<file path="config.mk">
export PLATFORM = ihp-sg13g2
export DESIGN_NAME = can_tx_framer
export DESIGN_NICKNAME = d
export VERILOG_FILES = /design/src/rtl/can_pkg.sv /design/src/rtl/can_crc15.sv /design/src/rtl/can_tx_framer.sv
export SDC_FILE = /design/constraint.sdc
export NUM_CORES = 1
export LEC_CHECK = 0
export BUFFER_PORTS_ARGS = -buffer_cell sg13g2_buf_2
export CORE_MARGIN = 20
export CORE_UTILIZATION = 64
export CTS_BUF_LIST = sg13g2_buf_8
export DETAILED_ROUTE_END_ITERATION = 10
export PLACE_DENSITY = 0.92
export SETUP_SLACK_MARGIN = 0.2
export SYNTH_ARGS = -nofsm -noshare
export SYNTH_HDL_FRONTEND = slang
export SYNTH_SLANG_ARGS = --single-unit
</file>
<file path="constraint.sdc">
create_clock -name clk -period 2.9 [get_ports clk]
set_clock_uncertainty 0.15 [all_clocks]
set_input_delay 0.435 -clock clk [delete_from_list [all_inputs] [get_ports clk]]
set_output_delay 0.435 -clock clk [all_outputs]
set_load 0.01 [all_outputs]
</file>
<file path="src/rtl/can_pkg.sv">
// Shared types and constants for the CAN 2.0A transmit framer.
package can_pkg;

    typedef enum logic [3:0] {
        ST_IDLE,
        ST_SOF,
        ST_ARB,
        ST_CTRL,
        ST_DATA,
        ST_CRC,
        ST_CRC_DEL,
        ST_ACK,
        ST_ACK_DEL,
        ST_EOF,
        ST_IFS
    } state_t;

    localparam logic [14:0] CRC15_POLY     = 15'h4599;
    localparam int          ID_W           = 11;
    localparam int          DLC_W          = 4;
    localparam int          CRC_W          = 15;
    localparam int          MAX_DATA_BYTES = 8;

    // Remote frames carry no payload; DLC codes above 8 still mean 8 bytes.
    function automatic logic [3:0] eff_len_f(input logic rtr, input logic [DLC_W-1:0] dlc);
        if (rtr)
            return 4'd0;
        else if (dlc > 4'(MAX_DATA_BYTES))
            return 4'(MAX_DATA_BYTES);
        else
            return dlc;
    endfunction

    function automatic state_t next_field(input state_t s, input logic no_data);
        case (s)
            ST_SOF:     return ST_ARB;
            ST_ARB:     return ST_CTRL;
            ST_CTRL:    return no_data ? ST_CRC : ST_DATA;
            ST_DATA:    return ST_CRC;
            ST_CRC:     return ST_CRC_DEL;
            ST_CRC_DEL: return ST_ACK;
            ST_ACK:     return ST_ACK_DEL;
            ST_ACK_DEL: return ST_EOF;
            ST_EOF:     return ST_IFS;
            default:    return ST_IDLE;
        endcase
    endfunction

endpackage

</file>
<file path="src/rtl/can_crc15.sv">
// Bit-serial CRC-15 (CAN polynomial), cleared at frame start.
module can_crc15
    import can_pkg::*;
(
    input  logic             clk,
    input  logic             rst,
    input  logic             clear,
    input  logic             en,
    input  logic             bit_in,
    output logic [CRC_W-1:0] crc
);

    logic nxt;

    assign nxt = bit_in ^ crc[CRC_W-1];

    always_ff @(posedge clk or posedge rst) begin
        if (rst)
            crc <= '0;
        else if (clear)
            crc <= '0;
        else if (en)
            crc <= {crc[CRC_W-2:0], 1'b0} ^ (nxt ? CRC15_POLY : '0);
    end

endmodule

</file>
<file path="src/rtl/can_tx_framer.sv">
// CAN 2.0A transmit framer: latches one frame request and serializes it, one bit per bit_en.
// Optional bit stuffing (SOF..CRC) is enabled by defining CAN_TX_BIT_STUFF_EN.
module can_tx_framer
    import can_pkg::*;
#(
    parameter int IFS_BITS = 3,
    parameter int EOF_BITS = 7
) (
    input  logic             clk,
    input  logic             rst,
    input  logic             bit_en,
    input  logic             start,
    input  logic [ID_W-1:0]  id,
    input  logic             rtr,
    input  logic [DLC_W-1:0] dlc,
    input  logic [63:0]      data,
    output logic             tx_bit,
    output logic             busy,
    output logic             done
);

    state_t           state, state_nxt;
    logic [7:0]       cnt, cnt_nxt;
    logic [7:0]       field_len;
    logic             field_last;
    logic             bit_val;
    logic             stuff_now;
    logic             accept;
    logic             crc_en;
    logic [CRC_W-1:0] crc;

    logic [ID_W-1:0]  id_q;
    logic             rtr_q;
    logic [DLC_W-1:0] dlc_q;
    logic [63:0]      data_q;
    logic [3:0]       eff_len_q;
    logic [11:0]      arb_bits;
    logic [5:0]       ctrl_bits;

    assign accept    = (state == ST_IDLE) && start;
    assign busy      = (state != ST_IDLE);
    assign arb_bits  = {id_q, rtr_q};
    assign ctrl_bits = {1'b0, 1'b0, dlc_q};

    // Frame content is held only by the latch; it needs no reset.
    always_ff @(posedge clk) begin
        if (accept) begin
            id_q      <= id;
            rtr_q     <= rtr;
            dlc_q     <= dlc;
            data_q    <= data;
            eff_len_q <= eff_len_f(rtr, dlc);
        end
    end

    always_comb begin
        case (state)
            ST_SOF:   field_len = 8'd1;
            ST_ARB:   field_len = 8'd12;
            ST_CTRL:  field_len = 8'd6;
            ST_DATA:  field_len = 8'({eff_len_q, 3'b000});
            ST_CRC:   field_len = 8'(CRC_W);
            ST_EOF:   field_len = 8'(EOF_BITS);
            ST_IFS:   field_len = 8'(IFS_BITS);
            default:  field_len = 8'd1;
        endcase
    end

    assign field_last = (cnt == field_len - 8'd1);

    // cnt counts up from 0 within each field; MSB-first selection is done by index.
    always_comb begin
        case (state)
            ST_SOF:  bit_val = 1'b0;
            ST_ARB:  bit_val = arb_bits[4'd11 - cnt[3:0]];
            ST_CTRL: bit_val = ctrl_bits[3'd5 - cnt[2:0]];
            ST_DATA: bit_val = data_q[{cnt[5:3], ~cnt[2:0]}];
            ST_CRC:  bit_val = crc[4'd14 - cnt[3:0]];
            default: bit_val = 1'b1;
        endcase
    end

`ifdef CAN_TX_BIT_STUFF_EN
    logic [2:0] run;
    logic       in_zone;

    // CRC_DEL is in the zone only so a pending stuff bit after the last CRC bit goes out.
    assign in_zone   = (state == ST_SOF) || (state == ST_ARB) || (state == ST_CTRL) ||
                       (state == ST_DATA) || (state == ST_CRC) || (state == ST_CRC_DEL);
    assign stuff_now = in_zone && (run == 3'd5);

    always_ff @(posedge clk or posedge rst) begin
        if (rst)
            run <= 3'd0;
        else if (accept)
            run <= 3'd0;
        else if (bit_en && in_zone) begin
            if (stuff_now)
                run <= 3'd1;
            else if (state == ST_CRC_DEL)
                run <= 3'd0;
            else if (run != 3'd0 && bit_val == tx_bit)
                run <= run + 3'd1;
            else
                run <= 3'd1;
        end
    end
`else
    assign stuff_now = 1'b0;
`endif

    assign crc_en = bit_en && !stuff_now &&
                    ((state == ST_SOF) || (state == ST_ARB) ||
                     (state == ST_CTRL) || (state == ST_DATA));

    can_crc15 u_crc (
        .clk    (clk),
        .rst    (rst),
        .clear  (accept),
        .en     (crc_en),
        .bit_in (bit_val),
        .crc    (crc)
    );

    always_ff @(posedge clk or posedge rst) begin
        if (rst) begin
            state <= ST_IDLE;
            cnt   <= 8'd0;
        end else begin
            state <= state_nxt;
            cnt   <= cnt_nxt;
        end
    end

    always_comb begin
        state_nxt = state;
        cnt_nxt   = cnt;
        if (state == ST_IDLE) begin
            if (start) begin
                state_nxt = ST_SOF;
                cnt_nxt   = 8'd0;
            end
        end else if (bit_en && !stuff_now) begin
            if (field_last) begin
                state_nxt = next_field(state, eff_len_q == 4'd0);
                cnt_nxt   = 8'd0;
            end else begin
                cnt_nxt = cnt + 8'd1;
            end
        end
    end

    // tx_bit holds the last transmitted bit, so a stuff bit is simply its complement.
    always_ff @(posedge clk or posedge rst) begin
        if (rst) begin
            tx_bit <= 1'b1;
            done   <= 1'b0;
        end else begin
            done <= 1'b0;
            if (bit_en && state != ST_IDLE) begin
                tx_bit <= stuff_now ? ~tx_bit : bit_val;
                if (state == ST_IFS && field_last && !stuff_now)
                    done <= 1'b1;
            end
        end
    end

endmodule

</file>
==> results of run 1 <==
[metal layers]
| layer | up-vias | part of all wire [%] |
|---|---|---|
| Metal1 | 2460 | - |
| Metal5 | - | 0.33 |
| Metal4 | 15 | 9.5 |
| Metal3 | 402 | 38 |
| Metal2 | 2480 | 52 |
[sequential cells by signal, summed over array words and instances (netlist names)]
signal and flops:
cnt 8, data_q 64, dlc_q 4, done 1, eff_len_q 4, id_q 11
rtr_q 1, state 4, tx_bit 1, u_crc.crc 15
[layout make-up]
cell class              count  area [sq um]
tie cells                  84           610
multi-input cells         364          4910
repair buffers            136          1150
clock buffers              49          1160
inverters                  21           116
clock inverters            15          81.6
fillers                   553          3410
flip-flops and latches    113          5540
[logic make-up (layout without fill, tap and decap cells)]
logic type	after synthesis	count (layout)	share of synthesized area, %
AO/OA/AOI/OAI	85	85	7.28
multiplexers	109	109	21.2
XOR/XNOR	10	10	1.29
buffers and inverters	70	221	6.78
flip-flops	113	113	49.4
other	1	84	0.0647
AND/OR/NAND/NOR	160	160	14.0
[through the flow]
stage	total power [W]	std cells	instance area [sq um]	setup slack, ps
6_report	0.00773	782	13600	599
2_1_floorplan	0.00531	631	11800	1240
3_3_place_gp	0.00557	718	12300	860
5_1_grt	0.00801	782	13600	517
4_1_cts	0.00766	782	13600	636
3_5_place_dp	0.00571	718	12300	691
[report_power, final]
part           internal (W)  total, W  switching (W)
clock network       0.00125   0.00185       0.000605
registers           0.00313   0.00355       0.000425
logic               0.00119   0.00233        0.00114
[worst paths after layout]
| path | start | endpoint |
|---|---|---|
| setup / recovery | cnt[2]$_DFFE_PP0P_ | u_crc.crc[10]$_DFFE_PP0P_ |
| setup reg to reg | cnt[2]$_DFFE_PP0P_ | u_crc.crc[10]$_DFFE_PP0P_ |
| hold reg to reg | tx_bit$_DFFE_PP1P_ | tx_bit$_DFFE_PP1P_ |
| min in group asynchronous | rst | u_crc.crc[0]$_DFFE_PP0P_ |
| max in group asynchronous | rst | cnt[6]$_DFFE_PP0P_ |
| hold / removal | tx_bit$_DFFE_PP1P_ | tx_bit$_DFFE_PP1P_ |
[cell usage after synthesis, types with 3 or more instances]
cell type / instances / area (sq um)
a21oi_1: 25 / 227
a221oi_1: 3 / 43.5
a22oi_1: 9 / 97.6
and2_1: 13 / 118
and4_1: 4 / 58.1
buf_1: 24 / 174
buf_16: 3 / 136
buf_2: 9 / 81.6
buf_4: 6 / 87.1
buf_8: 7 / 165
dfrbpq_1: 113 / 5540
inv_1: 20 / 109
mux2_1: 89 / 1610
mux4_1: 20 / 762
nand2_1: 27 / 196
nand2b_1: 8 / 72.6
nand3_1: 29 / 263
nand3b_1: 4 / 50.8
nand4_1: 8 / 87.1
nor2_1: 16 / 116
nor2b_1: 13 / 118
nor3_1: 8 / 72.6
nor4_2: 3 / 65.3
o21ai_1: 45 / 408
or3_1: 8 / 102
or4_1: 11 / 160
xnor2_1: 8 / 116
==> run metrics, run 1 <==
status finished with violations; violated checks max-fanout violations; Metal3 Use GR 16.5%; Vias 5,357; TritonCTS clock tree done; most frequent cells in the layout 113 x dfrbpq_1, 89 x mux2_1, 88 x buf_2; Crit path arrival time 2330 ps; CP max-delay cell and4_1; Clk pin slew, worst setup/hold paths 20 ps; Crit. End Element flip-flop; PD cells 571 mW/mm^2; Syn Area/Cell 20.5 sq um; Resize count post-CTS 0; Placer Congestion 0.551; dpl hpwl 17,300 um; CTS H-tree lvls 5; worst min path class flip-flop to flip-flop; fin util 79.9%; total track usage 12.1%; Congestion Overflow GR 0; P_leak 334 nW; Worst Reg2Reg Path Length in Cells 9; flop2flop setup slack 600 ps; worst hold slack 166 ps; mapped cell area 0.0112 sq mm; VDD IR-drop max 0.00406 V; sequential area share after synthesis 49.4%; die width 172 um; Hold Path Cell Cnt 1; layout net count 853; Skew-Pair Late Insertion Delay 300 ps; Metal2 Resource Use GR 32.5%; Cells after Synth 548; required time worst endpoint 2930 ps; count of final max-slew check failures 0; Port Buffers 86; antenna violation net count after detailed routing 0; crit start category flip-flop; Vias/cell 6.85; GRT Metal4 Usage 1.32%; first-pass GRT wire length 39,100 um; initial detailed-routing violation count 540; top_reg_cell synth dfrbpq_1; vias in the first global route 5,220; Worst Path Buf+Inv 2; Critical Path Max Stage Delay 320 ps; core area 0.0170 sq mm; # Post-CTS Setup Buffers 0; row count 34; tap cell count 0; worst-margin pin slew 343 ps; Seq cells post-synth 113; Metal4 wire length 2470 um; cell family with the largest share of critical-path delay simple AND/OR/NAND/NOR gates; share of layout cells above drive strength 1 18.5%; CTS Buf Count 49; Slew headroom 86.3%; Area Growth Syn to Fin 20.9%; wire per inst 33.2 um; critical path class flip-flop to flip-flop; IO Pins 87; Pre-antenna DRT Iters 5; Metal3 wire length 9940 um; Initial Util 66.1%; unrepaired setup endpoints after global routing no; Crit path depth 9; Max Cap Viol 0; die area 0.0297 sq mm; hold_buf cts 0; Die Height 172 um; setup violators final 0; largest net degree at the start of global routing 17; crit-path cells buf_2, buf_1, mux4_1, nand3_1, nand4_1, o21ai_1, and4_1, a21oi_1, or4_1; Syn. warnings 1; number of library cell types mapped by synthesis 38; Routed WL 26,000 um; max-fanout violation count 1; f_max 435 MHz; crit path max fanout 7; Root Driver buf_8; Tmin final 2300 ps; clock buffer depth 3; post-route setup TNS 0 ps; WL Metal2 13,500 um; Sink Count 113; post-route clock period utilization 79.3%; commonest non-fill, non-tap cell in the layout dfrbpq_1; Final Hold Viols 0; gr busiest metal Metal2; DR DRC count 0; initial antenna violation count 0; Diodes inserted 0
Power figures use the tool's default switching activity.
==> run 2: changes to the inputs <==
CORE_UTILIZATION = 59   (was 64)
PLACE_DENSITY = 0.86   (was 0.92)
clock period = 2.2 ns   (was 2.9 ns; I/O delays follow)
==> run 2 against run 1 <==
  * The run still ends with max-fanout violations unresolved
  * Sequential share of layout area shrank 0.52 points
  * Cell area rose by 1.3%
  * Count of clock-buffer cells in the layout did not move
  * Worst hold slack got worse by 98 ps
==> run metrics, run 2 (synthesis results as in run 1) <==
clock buffer depth 3; max-fanout violation count 1; first-pass GRT wire length 37,400 um; Slew headroom 89.4%; initial detailed-routing violation count 411; TritonCTS clock tree done; status finished with violations; CP startpoint cnt[1]$_DFFE_PP0P_; Root Driver buf_8; violated checks max-fanout violations; Critical Path Max Stage Delay 310 ps; core area 0.0182 sq mm; f_max 513 MHz; Vias/cell 6.59; DR DRC count 0; sequential power share 45.2%; CTS Buf Count 49; Diodes inserted 0; worst hold slack 68.7 ps; Initial Util 61.7%; Storage cell area 0.00554 sq mm; required time worst endpoint 2230 ps; Largest regs data_q x64, u_crc.crc x15, id_q x11; share of layout cells above drive strength 1 19.8%; Final Worst Setup Slack 251 ps; unrepaired setup endpoints after global routing yes; Max Cap Viol 0; Port Buffers 86; die area 0.0316 sq mm; NetSw 0.00281 W; Placed Area 0.0124 sq mm; Logic pwr share 31.0%; multi-input combinational cell area 0.00491 sq mm; Skew-Pair Late Insertion Delay 300 ps; Area Growth Syn to Fin 22.5%; Top cell by count, worst path nor3_1; Die Height 178 um; Sink Count 113; IO Pins 87; Largest register FFs 64; critical path class flip-flop to flip-flop; vias in the first global route 5,256; crit start category flip-flop; crit path max fanout 7; FF-to-FF End u_crc.crc[3]$_DFFE_PP0P_; Tmin final 1950 ps; row count 35; Clk pin slew, worst setup/hold paths 20 ps; worst min path class input port to flip-flop; post-route setup TNS 0 ps; Routed WL 24,700 um; PD cells 747 mW/mm^2; RR Startpoint cnt[1]$_DFFE_PP0P_; Crit path arrival time 1980 ps; most frequent cells in the layout 112 x dfrbpq_1, 92 x buf_2, 89 x mux2_1; P_int 0.00745 W; count of final max-slew check failures 0; post-route clock period utilization 88.6%; layout net count 867; antenna violation net count after detailed routing 0; Placer Congestion 0.552; setup violators final 0; Layout fillers 674; CP max-delay cell and4_2; VDD IR-drop max 0.00772 V; Place WS 220 ps; crit-path cells buf_1, inv_1, nor3_1, nor3_1, o21ai_1, and4_2, a21oi_1, or4_1; Worst Reg2Reg Path Length in Cells 8; final instance area 0.0137 sq mm; dpl hpwl 16,700 um; Congestion Overflow GR 0; commonest non-fill, non-tap cell in the layout dfrbpq_1; Vias 5,247; wire per inst 31.1 um; flop2flop setup slack 250 ps; P_leak 397 nW; die width 178 um; Reg with most FFs data_q; Crit. End Element flip-flop; hold_buf cts 0; largest net degree at the start of global routing 17; Clk pwr share 23.8%; worst-margin pin slew 267 ps; total track usage 10.6%; Final Hold Viols 0; Pre-antenna DRT Iters 4; tap cell count 0; CTS H-tree lvls 5; Net Sw Frac 27.4%; fin util 75.6%; Worst Setup EP u_crc.crc[3]$_DFFE_PP0P_; initial antenna violation count 0
==> run 2: worst min path at each step <==
stage                                      end  depth (start not counted)                      start
floorplan            u_crc.crc[11]$_DFFE_PP0P_                          2  u_crc.crc[11]$_DFFE_PP0P_
global placement     u_crc.crc[11]$_DFFE_PP0P_                          2  u_crc.crc[11]$_DFFE_PP0P_
detailed placement    u_crc.crc[5]$_DFFE_PP0P_                          2   u_crc.crc[5]$_DFFE_PP0P_
CTS                 eff_len_q[0]$_SDFFCE_PP0P_                          3                     dlc[0]
global route              data_q[47]$_DFFE_PP_                          2                   data[47]
finish              eff_len_q[0]$_SDFFCE_PP0P_                          3                     dlc[0]
==> run 2: routing by layer <==
| layer | vias to the layer above | wire length [um] | GRT usage (%) |
|---|---|---|---|
| Metal5 | - | 0 | 0 |
| Metal4 | 0 | 1670 | 0.650 |
| Metal3 | 298 | 10100 | 15.6 |
| Metal2 | 2461 | 13000 | 27.5 |
| Metal1 | 2488 | - | - |
==> run 2: area by class of cell <==
type / count / area share, %
Multi-Input combinational cell: 364 / 35.8
Tie cell: 84 / 4.44
Timing Repair Buffer: 150 / 9.59
Sequential cell: 113 / 40.3
Clock buffer: 49 / 8.42
Clock inverter: 15 / 0.595
Inverter: 21 / 0.846
==> run 2: power by group through the flow <==
stage          Sequential (W)  Clock, W  Combinational (W)
6_report              0.00463   0.00244            0.00318
4_1_cts               0.00463   0.00243            0.00303
2_1_floorplan         0.00436         0            0.00264
3_3_place_gp          0.00458         0            0.00282
3_5_place_dp          0.00462         0            0.00295
5_1_grt               0.00471   0.00253            0.00339
==> run 2: stage by stage <==
stage / total power (W) / std cells
3_5_place_dp: 0.00756 / 723
3_3_place_gp: 0.00740 / 723
4_1_cts: 0.0101 / 787
6_report: 0.0103 / 796
5_1_grt: 0.0106 / 796
2_1_floorplan: 0.00700 / 631
==> run 2: repair_timing <==
item	4_1_cts	5_1_grt
gates resized for setup	2	3
setup buffers	0	9
setup endpoints to repair	6	14
pin swaps	1	2
endpoints found under the hold margin	0	0
==> run 2: worst max-delay path: cells and delay by family, from the launching register on <==
kind                   cells  cell delay [ps]
buffers and inverters      2              420
AND/OR/NAND/NOR            4              760
flip-flops                 1              250
AO/OA/AOI/OAI              2              240
==> run 3: changes to the inputs <==
--- a/config.mk
+++ b/config.mk
@@ -14,2 +14,3 @@
 export SETUP_SLACK_MARGIN = 0.2
+export SKIP_CTS_REPAIR_TIMING = 1
 export SYNTH_ARGS = -nofsm -noshare
==> constraint.sdc (replaced) <==
create_clock -name clk -period 2.2 [get_ports clk]
set_clock_uncertainty 0.15 [all_clocks]
set_input_delay 0.44 -clock clk [delete_from_list [all_inputs] [get_ports clk]]
set_output_delay 0.44 -clock clk [all_outputs]
set_load 0.01 [all_outputs]
==> run 3 against run 2 <==
  * The flow still finishes with violations (max-fanout violations)
  * Worst hold slack better by 94 ps
  * Non-clock buffer count down 5
  * First-iteration DRC count is 6.6% higher
  * Critical endpoint is now u_crc.crc[7]$_DFFE_PP0P_
==> run metrics, run 3 (synthesis results as in run 1) <==
most frequent cells in the layout 112 x dfrbpq_1, 91 x buf_2, 89 x mux2_1; crit start category flip-flop; cell family with the largest share of critical-path delay buffers and inverters; Clk pin slew, worst setup/hold paths 20 ps; multi-input combinational cell area 0.00492 sq mm; Crit path depth 9; vias in the first global route 5,171; Layout fillers 693; post-route setup TNS 0 ps; worst min path class flip-flop to flip-flop; core area 0.0182 sq mm; Place WS 205 ps; P_leak 398 nW; Port Buffers 86; placed cells 724; TritonCTS clock tree done; Congestion Overflow GR 0; violated checks max-fanout violations; Worst Reg2Reg Path Length in Cells 9; Crit path arrival time 1990 ps; Largest register FFs 64; initial detailed-routing violation count 438; Final Hold Viols 0; CP startpoint cnt[2]$_DFFE_PP0P_; tap cell count 0; Initial Util 61.7%; CTS Buf Count 49; DR DRC count 0; IO Pins 87; clock buffer depth 3; initial antenna violation count 0; Critical Path Max Stage Delay 260 ps; Skew-Pair Late Insertion Delay 300 ps; die area 0.0316 sq mm; commonest non-fill, non-tap cell in the layout dfrbpq_1; Vias 5,205; Worst Setup EP u_crc.crc[7]$_DFFE_PP0P_; f_max 510 MHz; CTS H-tree lvls 5; Final Worst Setup Slack 240 ps; Die Height 178 um; setup violators final 0; layout net count 862; Routed WL 24,300 um; flop2flop setup slack 240 ps; worst-margin pin slew 266 ps; dpl hpwl 17,000 um; Root Driver buf_8; row count 35; crit-path cells buf_4, mux4_1, mux2_1, nor2_1, or4_1, buf_1, buf_1, a21oi_1, or4_1; required time worst endpoint 2230 ps; Crit. End Element flip-flop; critical path class flip-flop to flip-flop; fin cells 791; Diodes inserted 0; Slew headroom 89.4%; count of final max-slew check failures 0; PD cells 745 mW/mm^2; Largest regs data_q x64, u_crc.crc x15, id_q x11; Reg with most FFs data_q; RR Startpoint cnt[2]$_DFFE_PP0P_; max-fanout violation count 1; share of layout cells above drive strength 1 19.7%; Pre-antenna DRT Iters 5; VDD IR-drop max 0.0124 V; total track usage 10.5%; Placed Area 0.0124 sq mm; die width 178 um; post-route clock period utilization 89.1%; antenna violation net count after detailed routing 0; wire per inst 30.7 um; Area Growth Syn to Fin 22.0%; Storage cell area 0.00554 sq mm; Vias/cell 6.58; final instance area 0.0137 sq mm; Max Cap Viol 0; Worst Path Buf+Inv 3; unrepaired setup endpoints after global routing yes; Placer Congestion 0.548; FF-to-FF End u_crc.crc[7]$_DFFE_PP0P_; CP max-delay cell dfrbpq_2; Tmin final 1960 ps; Sink Count 113; first-pass GRT wire length 37,100 um; largest net degree at the start of global routing 17; crit path max fanout 8; status finished with violations
-- run 3: changes by cell type in the layout (fill, tap and decap cells not counted) --
cell / previous run / this run
nor2b_1: 13 / 12
buf_1: 52 / 50
nand2_1: 27 / 26
buf_4: 4 / 3
nor2b_2: 1 / 2
buf_2: 92 / 91
buf_8: 51 / 50
nand2_2: 1 / 2
nor2_2: 2 / 1
nor2_1: 15 / 16
-- run 3: per-layer routing --
layer	routed length (um)	track usage [%]	part of all wire [%]
Metal4	1930	1.04	7.9
Metal2	12500	27.3	52
Metal5	4	0	0.016
Metal3	9810	15.1	40
-- run 3: worst min-delay path by stage --
stage,cells after the start,startpoint,slack [ps],endpoint
floorplan,2,u_crc.crc[11]$_DFFE_PP0P_,120,u_crc.crc[11]$_DFFE_PP0P_
global placement,2,u_crc.crc[12]$_DFFE_PP0P_,140,u_crc.crc[12]$_DFFE_PP0P_
detailed placement,2,u_crc.crc[12]$_DFFE_PP0P_,150,u_crc.crc[12]$_DFFE_PP0P_
CTS,2,u_crc.crc[11]$_DFFE_PP0P_,160,u_crc.crc[11]$_DFFE_PP0P_
global route,2,data[49],150,data_q[49]$_DFFE_PP_
finish,2,u_crc.crc[11]$_DFFE_PP0P_,160,u_crc.crc[11]$_DFFE_PP0P_
-- run 3: power breakdown --
| part | switching [W] | internal [W] |
|---|---|---|
| Sequential | 0.000500 | 0.00412 |
| Combinational | 0.00150 | 0.00164 |
| Clock | 0.000772 | 0.00165 |
| Total | 0.00278 | 0.00741 |
-- run 3: cell type report --
type | count | share of cell area, %
sequential | 113 | 40.5
multi-input combinational | 364 | 36.0
timing repair buffer | 145 | 9.18
clock buffer | 49 | 8.45
tie | 84 | 4.46
inverter | 21 | 0.849
clock inverter | 15 | 0.597
-- run 3: stage by stage --
stage               utilization [%]  hold slack (ps)  power [W]
floorplan                         -              125    0.00700
finish                         75.3              162     0.0102
CTS                            75.0              157     0.0101
global placement               68.2              144    0.00738
global route                   75.3              154     0.0106
detailed placement             68.2              150    0.00757
-- run 3: worst min-delay path: stages (launching register included) --
cell and delay [ps]:
dfrbpq_1 190, nand3_1 40, o21ai_1 50
